===== src/rtl/jpu_uart_pkg.sv =====
// jpu_uart_pkg: UART types and constants shared by the receiver and the transmitter.
// Optional macro JPU_UART_RX_PARITY_EN adds the PARITY state (8E1 framing).
package jpu_uart_pkg;

  localparam int unsigned UART_DATA_BITS        = 8;
  localparam int unsigned UART_CLKS_PER_BIT_DEF = 868;  // 100 MHz / 115200 baud

  typedef enum logic [2:0] {
    S_IDLE      = 3'd0,
    S_START     = 3'd1,
    S_DATA      = 3'd2,
`ifdef JPU_UART_RX_PARITY_EN
    S_PARITY    = 3'd3,
`endif
    S_STOP      = 3'd4,
    S_WAIT_HIGH = 3'd5
  } uart_rx_state_e;

  // Even parity: the bit that makes the total count of ones even.
  function automatic logic even_parity_bit(input logic [UART_DATA_BITS-1:0] data);
    return ^data;
  endfunction

endpackage


===== src/rtl/jpu_sync2.sv =====
// jpu_sync2: two-flop synchronizer for a single asynchronous bit, with a
// parameterized reset value so an idle-high line reads as idle out of reset.
module jpu_sync2 #(
  parameter logic RST_VAL = 1'b1
) (
  input  logic clk,
  input  logic rst,
  input  logic d_i,
  output logic q_o
);

  logic meta_q;
  logic sync_q;

  // Two-stage capture of the asynchronous input to settle metastability.
  always_ff @(posedge clk) begin
    if (rst) begin
      meta_q <= RST_VAL;
      sync_q <= RST_VAL;
    end else begin
      meta_q <= d_i;
      sync_q <= meta_q;
    end
  end

  assign q_o = sync_q;

endmodule


===== src/rtl/jpu_uart_rx.sv =====
// jpu_uart_rx: oversampled UART receiver (8N1) with a valid/ready byte output
// and one-cycle framing, overrun and parity error pulses.
// Optional macro JPU_UART_RX_PARITY_EN: an even-parity bit follows data bit 7.
module jpu_uart_rx
  import jpu_uart_pkg::*;
#(
  parameter int unsigned CLKS_PER_BIT = UART_CLKS_PER_BIT_DEF
) (
  input  logic                      clk,
  input  logic                      rst,
  input  logic                      uart_txd_in,
  output logic [UART_DATA_BITS-1:0] rx_data,
  output logic                      rx_valid,
  input  logic                      rx_ready,
  output logic                      rx_busy,
  output logic                      frame_err,
  output logic                      overrun_err,
  output logic                      parity_err
);

  localparam int unsigned      CNT_W    = $clog2(CLKS_PER_BIT);
  localparam logic [CNT_W-1:0] CNT_ZERO = CNT_W'(0);
  localparam logic [CNT_W-1:0] CNT_ONE  = CNT_W'(1);
  localparam logic [CNT_W-1:0] CNT_HALF = CNT_W'(CLKS_PER_BIT / 2 - 1);
  localparam logic [CNT_W-1:0] CNT_LAST = CNT_W'(CLKS_PER_BIT - 1);
  localparam logic [2:0]       BIT_LAST = 3'd7;

  logic line_s;

  uart_rx_state_e            state_q, state_d;
  logic [CNT_W-1:0]          cnt_q, cnt_d;
  logic [2:0]                bit_idx_q, bit_idx_d;
  logic [UART_DATA_BITS-1:0] shift_q, shift_d;
  logic                      deliver_s;
  logic                      frame_err_s;

  logic [UART_DATA_BITS-1:0] rx_data_q;
  logic                      rx_valid_q;
  logic                      rx_busy_q;
  logic                      frame_err_q;
  logic                      overrun_err_q;

`ifdef JPU_UART_RX_PARITY_EN
  logic parity_bit_q, parity_bit_d;
  logic parity_err_s;
  logic parity_err_q;
`endif

  jpu_sync2 #(
    .RST_VAL (1'b1)
  ) u_sync (
    .clk (clk),
    .rst (rst),
    .d_i (uart_txd_in),
    .q_o (line_s)
  );

  // Frame state, bit-period counter, bit index and shift register.
  always_ff @(posedge clk) begin
    if (rst) begin
      state_q   <= S_IDLE;
      cnt_q     <= CNT_ZERO;
      bit_idx_q <= 3'd0;
      shift_q   <= 8'h00;
`ifdef JPU_UART_RX_PARITY_EN
      parity_bit_q <= 1'b0;
`endif
    end else begin
      state_q   <= state_d;
      cnt_q     <= cnt_d;
      bit_idx_q <= bit_idx_d;
      shift_q   <= shift_d;
`ifdef JPU_UART_RX_PARITY_EN
      parity_bit_q <= parity_bit_d;
`endif
    end
  end

  // Next-state logic: every bit is sampled once, at the end of its counted
  // period; the start bit is re-checked at mid-bit to reject line glitches.
  always_comb begin
    state_d     = state_q;
    cnt_d       = cnt_q;
    bit_idx_d   = bit_idx_q;
    shift_d     = shift_q;
    deliver_s   = 1'b0;
    frame_err_s = 1'b0;
`ifdef JPU_UART_RX_PARITY_EN
    parity_bit_d = parity_bit_q;
    parity_err_s = 1'b0;
`endif
    case (state_q)
      S_IDLE: begin
        cnt_d     = CNT_ZERO;
        bit_idx_d = 3'd0;
        if (!line_s) begin
          state_d = S_START;
        end else begin
          state_d = S_IDLE;
        end
      end
      S_START: begin
        if (cnt_q == CNT_HALF) begin
          cnt_d = CNT_ZERO;
          if (!line_s) begin
            state_d = S_DATA;
          end else begin
            state_d = S_IDLE;
          end
        end else begin
          cnt_d = cnt_q + CNT_ONE;
        end
      end
      S_DATA: begin
        if (cnt_q == CNT_LAST) begin
          cnt_d     = CNT_ZERO;
          shift_d   = {line_s, shift_q[UART_DATA_BITS-1:1]};
          bit_idx_d = bit_idx_q + 3'd1;
          if (bit_idx_q == BIT_LAST) begin
`ifdef JPU_UART_RX_PARITY_EN
            state_d = S_PARITY;
`else
            state_d = S_STOP;
`endif
          end else begin
            state_d = S_DATA;
          end
        end else begin
          cnt_d = cnt_q + CNT_ONE;
        end
      end
`ifdef JPU_UART_RX_PARITY_EN
      S_PARITY: begin
        if (cnt_q == CNT_LAST) begin
          cnt_d        = CNT_ZERO;
          parity_bit_d = line_s;
          state_d      = S_STOP;
        end else begin
          cnt_d = cnt_q + CNT_ONE;
        end
      end
`endif
      S_STOP: begin
        if (cnt_q == CNT_LAST) begin
          cnt_d = CNT_ZERO;
`ifdef JPU_UART_RX_PARITY_EN
          parity_err_s = (parity_bit_q != even_parity_bit(shift_q));
`endif
          if (line_s) begin
            deliver_s = 1'b1;
            state_d   = S_IDLE;
          end else begin
            frame_err_s = 1'b1;
            state_d     = S_WAIT_HIGH;
          end
        end else begin
          cnt_d = cnt_q + CNT_ONE;
        end
      end
      S_WAIT_HIGH: begin
        // A held-low (break) line must not be mistaken for a new start bit.
        if (line_s) begin
          state_d = S_IDLE;
        end else begin
          state_d = S_WAIT_HIGH;
        end
      end
      default: begin
        state_d   = S_IDLE;
        cnt_d     = CNT_ZERO;
        bit_idx_d = 3'd0;
      end
    endcase
  end

  // Output holding register, handshake, busy flag and one-cycle error pulses.
  always_ff @(posedge clk) begin
    if (rst) begin
      rx_data_q     <= 8'h00;
      rx_valid_q    <= 1'b0;
      rx_busy_q     <= 1'b0;
      frame_err_q   <= 1'b0;
      overrun_err_q <= 1'b0;
    end else begin
      rx_busy_q     <= (state_d != S_IDLE);
      frame_err_q   <= frame_err_s;
      overrun_err_q <= deliver_s && rx_valid_q && !rx_ready;
      if (deliver_s && (!rx_valid_q || rx_ready)) begin
        // Slot empty, or being emptied this very cycle: take the new byte.
        rx_data_q  <= shift_q;
        rx_valid_q <= 1'b1;
      end else if (rx_valid_q && rx_ready) begin
        rx_valid_q <= 1'b0;
      end else begin
        rx_valid_q <= rx_valid_q;
      end
    end
  end

`ifdef JPU_UART_RX_PARITY_EN
  // Parity error pulse, aligned with the other error pulses.
  always_ff @(posedge clk) begin
    if (rst) begin
      parity_err_q <= 1'b0;
    end else begin
      parity_err_q <= parity_err_s;
    end
  end

  assign parity_err = parity_err_q;
`else
  assign parity_err = 1'b0;
`endif

  assign rx_data     = rx_data_q;
  assign rx_valid    = rx_valid_q;
  assign rx_busy     = rx_busy_q;
  assign frame_err   = frame_err_q;
  assign overrun_err = overrun_err_q;

endmodule

===== config.mk =====
export PLATFORM = asap7
export DESIGN_NAME = jpu_uart_rx
export DESIGN_NICKNAME = d
export VERILOG_FILES = /design/src/rtl/jpu_uart_pkg.sv /design/src/rtl/jpu_sync2.sv /design/src/rtl/jpu_uart_rx.sv
export SDC_FILE = /design/constraint.sdc
export NUM_CORES = 1
export LEC_CHECK = 0
export ABC_CLOCK_PERIOD_IN_PS = 535
export BUFFER_PORTS_ARGS = -buffer_cell BUFx4_ASAP7_75t_R
export CAP_MARGIN = 40
export CELL_PAD_IN_SITES_DETAIL_PLACEMENT = 0
export CELL_PAD_IN_SITES_GLOBAL_PLACEMENT = 1
export CORE_ASPECT_RATIO = 1.75
export CORE_MARGIN = 1.5
export CORE_UTILIZATION = 45
export CORNER = BC
export CTS_BUF_LIST = BUFx4_ASAP7_75t_R BUFx8_ASAP7_75t_R
export DETAILED_ROUTE_END_ITERATION = 8
export PLACE_DENSITY_LB_ADDON = 0.12
export SLEW_MARGIN = 25
export SYNTH_ARGS = -nofsm -noshare
export SYNTH_HDL_FRONTEND = slang
export SYNTH_SLANG_ARGS = --single-unit
export TNS_END_PERCENT = 50

===== constraint.sdc =====
# times in ps, capacitances in fF
create_clock -name clk -period 535 [get_ports clk]
set_input_delay 107 -clock clk [delete_from_list [all_inputs] [get_ports clk]]
set_output_delay 107 -clock clk [all_outputs]
set_load 0.5 [all_outputs]

==> flow_summary_export.csv, run 1 <==
group,metric,value,unit
global_route,track_usage,0.05001,
sta,setup_tns,0,ps
worst_hold_path,hp-start,"u_sync.meta_q",
status,status,"finished, final reports clean",
synthesis,synth-compound-area-share,0.1752,
detailed_routing,drt_iter0_markers,35,
setup_path,endpoint_kind,"flip-flop",
global_route,grt_overflow,0,
detailed_routing,wl,443,um
sta,fin_crit_sh,0.4435,
setup_path,rr_endpoint,"rx_data[5]",
clock_network,postCtsHoldBufs,0,
final_layout,fillCellCount,317,
clock_network,insertion_delay,41,ps
synthesis,yosysUniqueCellTypes,32,
global_route,grt_max_degree,28,
die,rows,36,
global_route,grt_pass1_vias,1707,
global_route,grt_pass1_wl,738,um
sta,worst_hold_slack,31.07,ps
synthesis,synth.net_count,208,
setup_path,start_kind,"flip-flop",
synthesis,yosys-top-cells-count,"DFFHQNx1 (38), INVx1 (34), NAND2x1 (26)",
setup_path,worstSetupPathType,"reg -> reg",
synthesis,synth-seq-cells,38,
detailed_routing,wire_per_inst,1.538,um
sta,tightest_slew,114.2,ps
sta,slew_headroom,0.6430,
synthesis,yosysSeqAreaShare,0.4241,
clock_network,cts.sinks,38,
placement,port-buffer-count,15,
placement,routabilityCongestion,0.5248,
sta,fin_skew,2.337,ps
final_layout,area_delta_synth_final,12.89,%
sta,timing_hold_violations_final,0,
clock_network,tritoncts,"built",
synthesis,syn_area_per_cell,0.1281,um2
setup_path,reg2regPathDepth,5,
run,cap_viol_max_count,0,
pwr,cellPowerDensity,6026,nW/um2
setup_path,crit_arrival,270,ps
final_layout,layout-drive-gt1-share,0.2963,
synthesis,netlist_instances,204,
die,dieArea,114.6,um2
detailed_routing,ant_nets,0,
die,initial_core_util,0.4696,
clock_network,cts_inserted_buffers,5,
sta,final_max_slew_viol_count,0,
setup_path,worst-path-max-fanout,16,
pwr,vdd_drop_max,0.002739,V
synthesis,synth-xor-area-share,0.01842,
die,core-area,55.64,um2
synthesis,synth_top_area_frac,0.4241,
synthesis,synth.top_cells.by_area,"DFFHQNx1 (42%), NAND2x1 (8.7%), OA211x2 (8.0%)",
final_layout,final_nets,221,
setup_path,r2r_slack,298,ps
clock_network,cts_setup_buffers,0,
worst_hold_path,holdPathStages,1,
detailed_routing,vias,1693,
die,num_io_pins,17,
clock_network,ctsResizeCount,0,
synthesis,synth_top_area_cell,"DFFHQNx1",
placement,hpwl,342.5,um
sta,min_period,237.3,ps
worst_hold_path,hp-class,"reg -> reg",
clock_network,cts_root_buf,"BUFx4",
setup_path,timing.rr.start,"cnt_q[1]",
synthesis,yosysWarnings,1,
final_layout,diodes,0,
synthesis,synthAdderAreaFrac,0,
synthesis,synth-main-ff-cell,"DFFHQNx1",
clock_network,path_clk_slew,16,ps
synthesis,syn_area,26.13,um2
die,die_h,13.08,um
setup_path,required,568,ps
worst_hold_path,min_to,"u_sync.q_o",
detailed_routing,vias_per_cell,5.878,
detailed_routing,drtPass1Iterations,2,
synthesis,synth_most_common_cell,"DFFHQNx1",
sta,finalSetupViolCount,0,
synthesis,synthArstFlopShare,0,
detailed_routing,drc,0,
clock_network,ctsHtreeMaxLevel,2,
sta,rsz0062_at_grt,"no",
pwr,p_leak,18.30,nW
synthesis,synth_comb_area_leader,"simple AND/OR/NAND/NOR gates",
die,die_w,8.760,um
sta,max_freq,4.215,GHz
synthesis,synth-simple-area-share,0.2874,
clock_network,clockBufferDepth,2,
-- per-layer routing --
| layer | GRT usage | routed length, um |
|---|---|---|
| M7 | 0 | 0 |
| M6 | 0 | 0 |
| M5 | 0.01867 | 14 |
| M4 | 0.01491 | 18 |
| M3 | 0.1213 | 257 |
| M2 | 0.08519 | 152 |
-- flip-flops by register name (all words and copies together) (netlist names) --
| signal | cells |
|---|---|
| cnt_q | 10 |
| rx_data | 8 |
| shift_q | 8 |
| bit_idx_q | 3 |
| state_q | 3 |
| frame_err | 1 |
| overrun_err | 1 |
| rx_busy | 1 |
| rx_valid | 1 |
| u_sync.meta_q | 1 |
| u_sync.q_o | 1 |
-- layout make-up --
| cell class | instances | area (um2) | area share |
|---|---|---|---|
| well taps | 72 | 2.100 | 0.07118 |
| tie cells | 1 | 0.04374 | 0.001483 |
| flip-flops and latches | 38 | 11.08 | 0.3757 |
| repair buffers | 15 | 1.531 | 0.05190 |
| multi-input cells | 122 | 12.57 | 0.4261 |
| inverters | 34 | 1.487 | 0.05042 |
| clock buffers | 6 | 0.6853 | 0.02323 |
-- critical path, stage by stage, from the launching register on --
cell and delay, ps:
DFFHQNx1 53, OR2x6 26, OR4x2 36, OR5x1 71
NAND2x1 18, OA211x2 22
-- through the flow --
stage | cells | area [um2] | setup WS, ps | total power, mW | utilization
6_report | 288 | 29.50 | 297.7 | 0.1777 | 0.5301
5_1_grt | 288 | 29.50 | 292.0 | 0.1815 | 0.5301
4_1_cts | 288 | 29.50 | 298.7 | 0.1791 | 0.5301
3_5_place_dp | 282 | 28.81 | 275.2 | 0.1177 | 0.5178
3_3_place_gp | 282 | 28.81 | 278.0 | 0.1176 | 0.5178
2_1_floorplan | 204 | 26.13 | 314.9 | 0.1162 | -
-- cell usage in the layout, fill, tap and decap left out, drive strengths merged, types with 2 or more instances in the layout --
cell / n
OA21: 5
AND3: 14
AND5: 4
OR3: 5
AO21: 5
AO32: 2
BUF: 21
NOR2: 6
OR5: 3
XOR2: 2
INV: 34
OR4: 6
AND4: 4
AND2: 4
OAI21: 5
OA211: 18
DFFHQN: 38
NAND2: 26
OR2: 8
-- where the power goes --
group	switching (mW)	leakage [nW]	internal (mW)
logic	0.00310	11.6	0.00255
registers	0.000674	6.21	0.107
clock network	0.0330	0.533	0.0309
-- worst max-delay path by stage --
stage	cells past startpoint	endpoint	start
final	5	rx_data[5]	cnt_q[1]
after global routing	5	rx_data[5]	cnt_q[1]
after detailed placement	5	rx_data[4]	rx_ready
after global placement	5	rx_data[6]	rx_ready
after CTS	5	rx_data[4]	cnt_q[1]
after floorplan	6	rx_data[5]	rx_ready
-- logic make-up (layout without fill, tap and decap cells) --
logic type / after synthesis / count (layout)
simple gates: 80 / 80
other cells: 1 / 1
xor+xnor: 3 / 3
buf+inv: 43 / 55
compound gates: 39 / 39
flops: 38 / 38
No activity file was read; power rests on OpenSTA's default activity.
==> run 2: changes to the inputs <==
--- a/config.mk
+++ b/config.mk
@@ -5,7 +5,7 @@
 export SDC_FILE = /design/constraint.sdc
 export NUM_CORES = 1
 export LEC_CHECK = 0
-export ABC_CLOCK_PERIOD_IN_PS = 535
+export ABC_CLOCK_PERIOD_IN_PS = 245
 export BUFFER_PORTS_ARGS = -buffer_cell BUFx4_ASAP7_75t_R
 export CAP_MARGIN = 40
 export CELL_PAD_IN_SITES_DETAIL_PLACEMENT = 0
==> constraint.sdc (replaced) <==
# times in ps, capacitances in fF
create_clock -name clk -period 245 [get_ports clk]
set_input_delay 49 -clock clk [delete_from_list [all_inputs] [get_ports clk]]
set_output_delay 49 -clock clk [all_outputs]
set_load 0.5 [all_outputs]
==> run 2 against run 1 <==
Net effect:
- core utilization increased by 0.89 points
- critical path type unchanged
- fmax up 11%
- routed wire length grew 3.8%
- via count increased by 3.8%
- critical endpoint unchanged
- hold slack worse by 5.4 ps
- die area did not move
- clock power grew 140%
- non-clock buffer count is 4 higher
==> flow_summary_export.csv, run 2 (same netlist as run 1, synthesis figures left out) <==
group,metric,value,unit
setup_path,r2r_slack,32,ps
setup_path,start_kind,"flip-flop",
clock_network,path_clk_slew,17,ps
detailed_routing,drc,0,
pwr,cellPowerDensity,13370,nW/um2
final_layout,mostFrequentLayoutCells,"DFFHQNx1 (38), INVx1 (34), NAND2x1 (26)",
die,rows,36,
final_layout,layout-drive-gt1-share,0.3153,
detailed_routing,vias_per_cell,5.980,
worst_hold_path,hp-start,"uart_txd_in",
setup_path,timing.rr.start,"cnt_q[1]",
sta,slew_headroom,0.8187,
clock_network,ctsResizeCount,0,
sta,finalSetupViolCount,0,
final_layout,final_nets,225,
clock_network,cts.sinks,38,
sta,min_period,213.5,ps
global_route,grt_max_degree,19,
placement,routabilityCongestion,0.5293,
detailed_routing,ant_nets,0,
clock_network,clockBufferDepth,2,
global_route,grt_pass1_wl,752,um
pwr,vdd_drop_max,0.007333,V
clock_network,ctsHtreeMaxLevel,2,
die,initial_core_util,0.4696,
global_route,gr-usage-m3,0.1243,
die,die_w,8.760,um
setup_path,worstSetupPathType,"reg -> reg",
clock_network,cts_root_buf,"BUFx4",
worst_hold_path,holdPathStages,2,
setup_path,endpoint_kind,"flip-flop",
sta,setup_tns,0,ps
placement,placed_cells,286,
sta,timing_hold_violations_final,0,
setup_path,worst-path-max-fanout,16,
detailed_routing,vias,1758,
global_route,grt_pass1_vias,1701,
setup_path,rr_endpoint,"rx_data[5]",
detailed_routing,drt_iter0_markers,41,
sta,rsz0062_at_grt,"no",
setup_path,startpoint,"cnt_q[1]",
worst_hold_path,min_to,"u_sync.meta_q",
clock_network,cts_inserted_buffers,5,
run,cap_viol_max_count,0,
pwr,total_power,0.4010,mW
global_route,gr-usage-m4,0.01563,
setup_path,reg2regPathDepth,6,
die,dieArea,114.6,um2
final_layout,diodes,0,
global_route,track_usage,0.05081,
sta,final_max_slew_viol_count,0,
detailed_routing,wl_m3,264,um
global_route,grt_overflow,0,
placement,port-buffer-count,15,
placement,placed_area,29.16,um2
sta,max_freq,4.684,GHz
setup_path,crit_arrival,248,ps
detailed_routing,wl_m4,24,um
clock_network,insertion_delay,42,ps
final_layout,design_area,29.99,um2
pwr,p_leak,18.93,nW
die,core-area,55.64,um2
final_layout,largest_reg_flops,10,
detailed_routing,drtPass1Iterations,2,
global_route,globalRoutem2Util,0.08575,
final_layout,top_register,"cnt_q",
worst_hold_path,hp-class,"in -> reg",
clock_network,tritoncts,"built",
sta,fin_crit_sh,0.8713,
detailed_routing,drt-m2-wl,155,um
placement,hpwl,353.4,um
sta,tightest_slew,58.01,ps
die,die_h,13.08,um
clock_network,cts_setup_buffers,0,
global_route,busiest_layer,"M3",
clock_network,postCtsHoldBufs,0,
die,num_io_pins,17,
detailed_routing,wire_per_inst,1.565,um
final_layout,final_common_cell,"DFFHQNx1",
final_layout,final_cells,294,
status,status,"finished, final reports clean",
sta,fin_skew,2.309,ps
sta,worst_hold_slack,25.70,ps
final_layout,area_delta_synth_final,14.79,%
detailed_routing,wl,460,um
setup_path,required,280,ps
==> run 2: cell types whose count changed in the layout (fill, tap and decap cells not counted) <==
cell,previous run,this run
BUFx3,0,4
INVx2,0,1
INVx4,0,1
==> run 2: cell type report <==
cell class / count / area, um2
inverter: 34 / 1.487
multi-input combinational: 122 / 12.57
clock buffer: 6 / 0.6853
clock inverter: 2 / 0.1458
tie: 1 / 0.04374
timing repair buffer: 19 / 1.881
fill: 317 / 25.65
sequential: 38 / 11.08
tap: 72 / 2.100
==> run 2: power by group <==
| part | switching (mW) | total (mW) | internal (mW) |
|---|---|---|---|
| clock network | 0.0812 | 0.152 | 0.0711 |
| registers | 0.00148 | 0.236 | 0.234 |
| logic | 0.00691 | 0.0129 | 0.00597 |
| total | 0.0896 | 0.401 | 0.311 |
==> run 2: stage by stage <==
step | util | worst slack [ps]
after floorplan | - | 30.87
after global placement | 0.5241 | 32.25
after detailed placement | 0.5241 | 27.63
after CTS | 0.5390 | 31.48
after global routing | 0.5390 | 27.05
final | 0.5390 | 31.53
==> run 2: worst max-delay path by stage <==
stage               slack, ps  cells past startpoint         end
global route               27                      6  rx_data[5]
CTS                        31                      6  rx_data[5]
global placement           32                      6  rx_data[6]
detailed placement         28                      6  rx_data[5]
floorplan                  31                      7  rx_data[5]
finish                     32                      6  rx_data[5]
==> run 2: worst max-delay path, stage by stage, from the launching register on <==
cell	delay [ps]
DFFHQNx1	52
OR2x6	25
OR4x2	36
OR5x1	34
BUFx3	25
NAND2x1	12
OA211x2	20
==> run 2: metal layers <==
metal	part of all wire	up-vias
M7	0	-
M6	0	0
M5	0.030	0
M4	0.052	16
M3	0.57	78
M2	0.34	939
M1	-	725
==> run 3: changes to the inputs <==
--- a/config.mk
+++ b/config.mk
@@ -17,8 +17,11 @@
 export CTS_BUF_LIST = BUFx4_ASAP7_75t_R BUFx8_ASAP7_75t_R
 export DETAILED_ROUTE_END_ITERATION = 8
 export PLACE_DENSITY_LB_ADDON = 0.12
+export REMOVE_ABC_BUFFERS = 1
 export SLEW_MARGIN = 25
 export SYNTH_ARGS = -nofsm -noshare
 export SYNTH_HDL_FRONTEND = slang
+export SYNTH_HIERARCHICAL = 1
+export SYNTH_MINIMUM_KEEP_SIZE = 0
 export SYNTH_SLANG_ARGS = --single-unit
-export TNS_END_PERCENT = 50
+export TNS_END_PERCENT = 5
==> run 3 against run 2 <==
Net effect:
- via count down 9.2%
- synthesized area up 0.56%
- non-clock buffer count unchanged
- highest routed layer unchanged
==> flow_summary_export.csv, run 3 <==
group,metric,value,unit
status,status,"finished, final reports clean",
worst_hold_path,hp-class,"in -> reg",
synthesis,syn_area,26.27,um2
setup_path,start_kind,"flip-flop",
setup_path,worst-path-max-fanout,16,
synthesis,yosysWarnings,33,
global_route,track_usage,0.04625,
die,die_w,8.776,um
sta,timing_hold_violations_final,0,
synthesis,yosysSeqAreaShare,0.4218,
detailed_routing,ant_nets,0,
setup_path,r2r_slack,39,ps
global_route,grt_overflow,0,
sta,final_max_slew_viol_count,0,
placement,placed_cells,281,
placement,hpwl,317.3,um
setup_path,timing.rr.start,"cnt_q[3]",
final_layout,mostFrequentLayoutCells,"DFFHQNx1 (38), INVx1 (33), NAND2x1 (24)",
detailed_routing,wl_m4,20,um
synthesis,synthArstFlopShare,0,
die,die_h,13.11,um
final_layout,fillCellCount,315,
detailed_routing,wl_m3,227,um
synthesis,netlist_instances,206,
final_layout,layout-drive-gt1-share,0.3134,
global_route,grt_pass1_vias,1593,
setup_path,rr_endpoint,"shift_q[6]",
sta,fin_skew,2.665,ps
detailed_routing,vias,1596,
clock_network,insertion_delay,42,ps
final_layout,final_nets,220,
setup_path,required,279,ps
final_layout,top_register,"cnt_q",
synthesis,yosysUniqueCellTypes,27,
clock_network,postCtsHoldBufs,0,
detailed_routing,wire_per_inst,1.446,um
die,initial_core_util,0.4722,
synthesis,synth_most_common_cell,"DFFHQNx1",
final_layout,diodes,0,
setup_path,reg2regPathDepth,6,
clock_network,tritoncts,"built",
detailed_routing,drtPass1Iterations,3,
clock_network,cts_root_buf,"BUFx4",
setup_path,crit_arrival,239,ps
synthesis,synth-main-ff-cell,"DFFHQNx1",
clock_network,cts_inserted_buffers,5,
synthesis,synth-seq-cells,38,
clock_network,ctsResizeCount,0,
synthesis,syn_area_per_cell,0.1275,um2
worst_hold_path,holdPathStages,2,
die,rows,36,
clock_network,path_clk_slew,17,ps
setup_path,endpoint,"shift_q[6]",
detailed_routing,wl,418,um
setup_path,endpoint_kind,"flip-flop",
final_layout,area_delta_synth_final,13.04,%
setup_path,worstSetupPathType,"reg -> reg",
sta,max_freq,4.860,GHz
clock_network,ctsHtreeMaxLevel,2,
global_route,grt_max_degree,21,
die,dieArea,115.0,um2
sta,fin_crit_sh,0.8398,
synthesis,synth_top_area_cell,"DFFHQNx1",
synthesis,synth_top_area_frac,0.4218,
pwr,cellPowerDensity,13620,nW/um2
placement,routabilityCongestion,0.5022,
detailed_routing,drt_iter0_markers,36,
pwr,vdd_drop_max,0.007154,V
clock_network,cts_setup_buffers,0,
synthesis,yosys-top-cells-count,"DFFHQNx1 (38), INVx1 (33), NAND2x1 (24)",
sta,tightest_slew,53.39,ps
final_layout,final_cells,289,
sta,slew_headroom,0.8331,
global_route,grt_pass1_wl,689,um
setup_path,startpoint,"cnt_q[3]",
sta,rsz0062_at_grt,"no",
run,cap_viol_max_count,0,
final_layout,largest_reg_flops,10,
clock_network,cts.sinks,38,
sta,finalSetupViolCount,0,
detailed_routing,vias_per_cell,5.522,
detailed_routing,drc,0,
sta,setup_tns,0,ps
die,num_io_pins,17,
pwr,p_leak,18.26,nW
detailed_routing,drt-m2-wl,154,um
placement,port-buffer-count,15,
clock_network,clockBufferDepth,2,
sta,min_period,205.8,ps
die,core-area,55.64,um2
final_layout,final_common_cell,"DFFHQNx1",
synthesis,synth.top_cells.by_area,"DFFHQNx1 (42%), NAND2x1 (8.0%), OA211x2 (8.0%)",
run 3: cell types whose count changed after synthesis, moves of 3 or more:
| cell | before | now |
|---|---|---|
| BUFx3 | 2 | 6 |
| OR4x1 | 5 | 12 |
| OR2x2 | 7 | 4 |
| BUFx2 | 5 | 8 |
| AND3x1 | 14 | 8 |
| OR3x1 | 4 | 7 |
| AND5x1 | 4 | 0 |
run 3: metal layers:
metal	vias to the layer above	GRT usage	part of all wire
M5	0	0.01684	0.036
M3	49	0.1079	0.54
M1	698	-	-
M6	0	0	0
M2	834	0.08259	0.37
M4	15	0.01527	0.048
M7	-	0	0
run 3: worst min-delay path by stage:
stage,from,end,slack (ps)
3_3_place_gp,u_sync/meta_q,u_sync/q_o,31
3_5_place_dp,u_sync/meta_q,u_sync/q_o,31
6_report,uart_txd_in,u_sync/meta_q,26
4_1_cts,uart_txd_in,u_sync/meta_q,26
2_1_floorplan,u_sync/meta_q,u_sync/q_o,30
5_1_grt,uart_txd_in,u_sync/meta_q,24
run 3: through the flow:
| step | area, um2 | worst slack, ps | util | power, mW | hold slack, ps |
|---|---|---|---|---|---|
| 2_1_floorplan | 24.87 | 29.51 | - | 0.2531 | 30.28 |
| 3_3_place_gp | 28.85 | 34.99 | 0.5186 | 0.2584 | 30.57 |
| 3_5_place_dp | 28.85 | 36.04 | 0.5186 | 0.2585 | 31.03 |
| 4_1_cts | 29.70 | 40.21 | 0.5338 | 0.4068 | 25.76 |
| 5_1_grt | 29.70 | 34.25 | 0.5338 | 0.4131 | 24.07 |
| 6_report | 29.70 | 39.24 | 0.5338 | 0.4045 | 25.88 |
run 3: power by group:
part,switching (mW),internal (mW),leakage (nW)
Clock,0.0765,0.0781,0.641
Combinational,0.00786,0.00613,11.4
Sequential,0.00144,0.234,6.21
Total,0.0858,0.319,18.3
run 3: kinds of logic after synthesis:
kind of cell,after synthesis,share of synthesized area
buf+inv,51,0.1127
simple gates,74,0.2686
compound gates,37,0.1648
xor+xnor,5,0.03052
flops,38,0.4218
other cells,1,0.001665
run 3: area by class of cell:
cell class,instances,area [um2],share of cell area
tap,72,2.100,0.07069
timing repair buffer,19,1.881,0.06333
sequential,38,11.08,0.3731
multi-input combinational,116,12.19,0.4104
tie,1,0.04374,0.001473
clock buffer,7,0.7873,0.02651
inverter,35,1.560,0.05253
clock inverter,1,0.05832,0.001964
run 3: worst max-delay path, cell delays in order, from the launching register on:
cell      delay, ps
DFFHQNx1         53
INVx2            10
OR4x1            44
OR4x1            31
BUFx3            25
NAND2x1          11
OA211x2          20
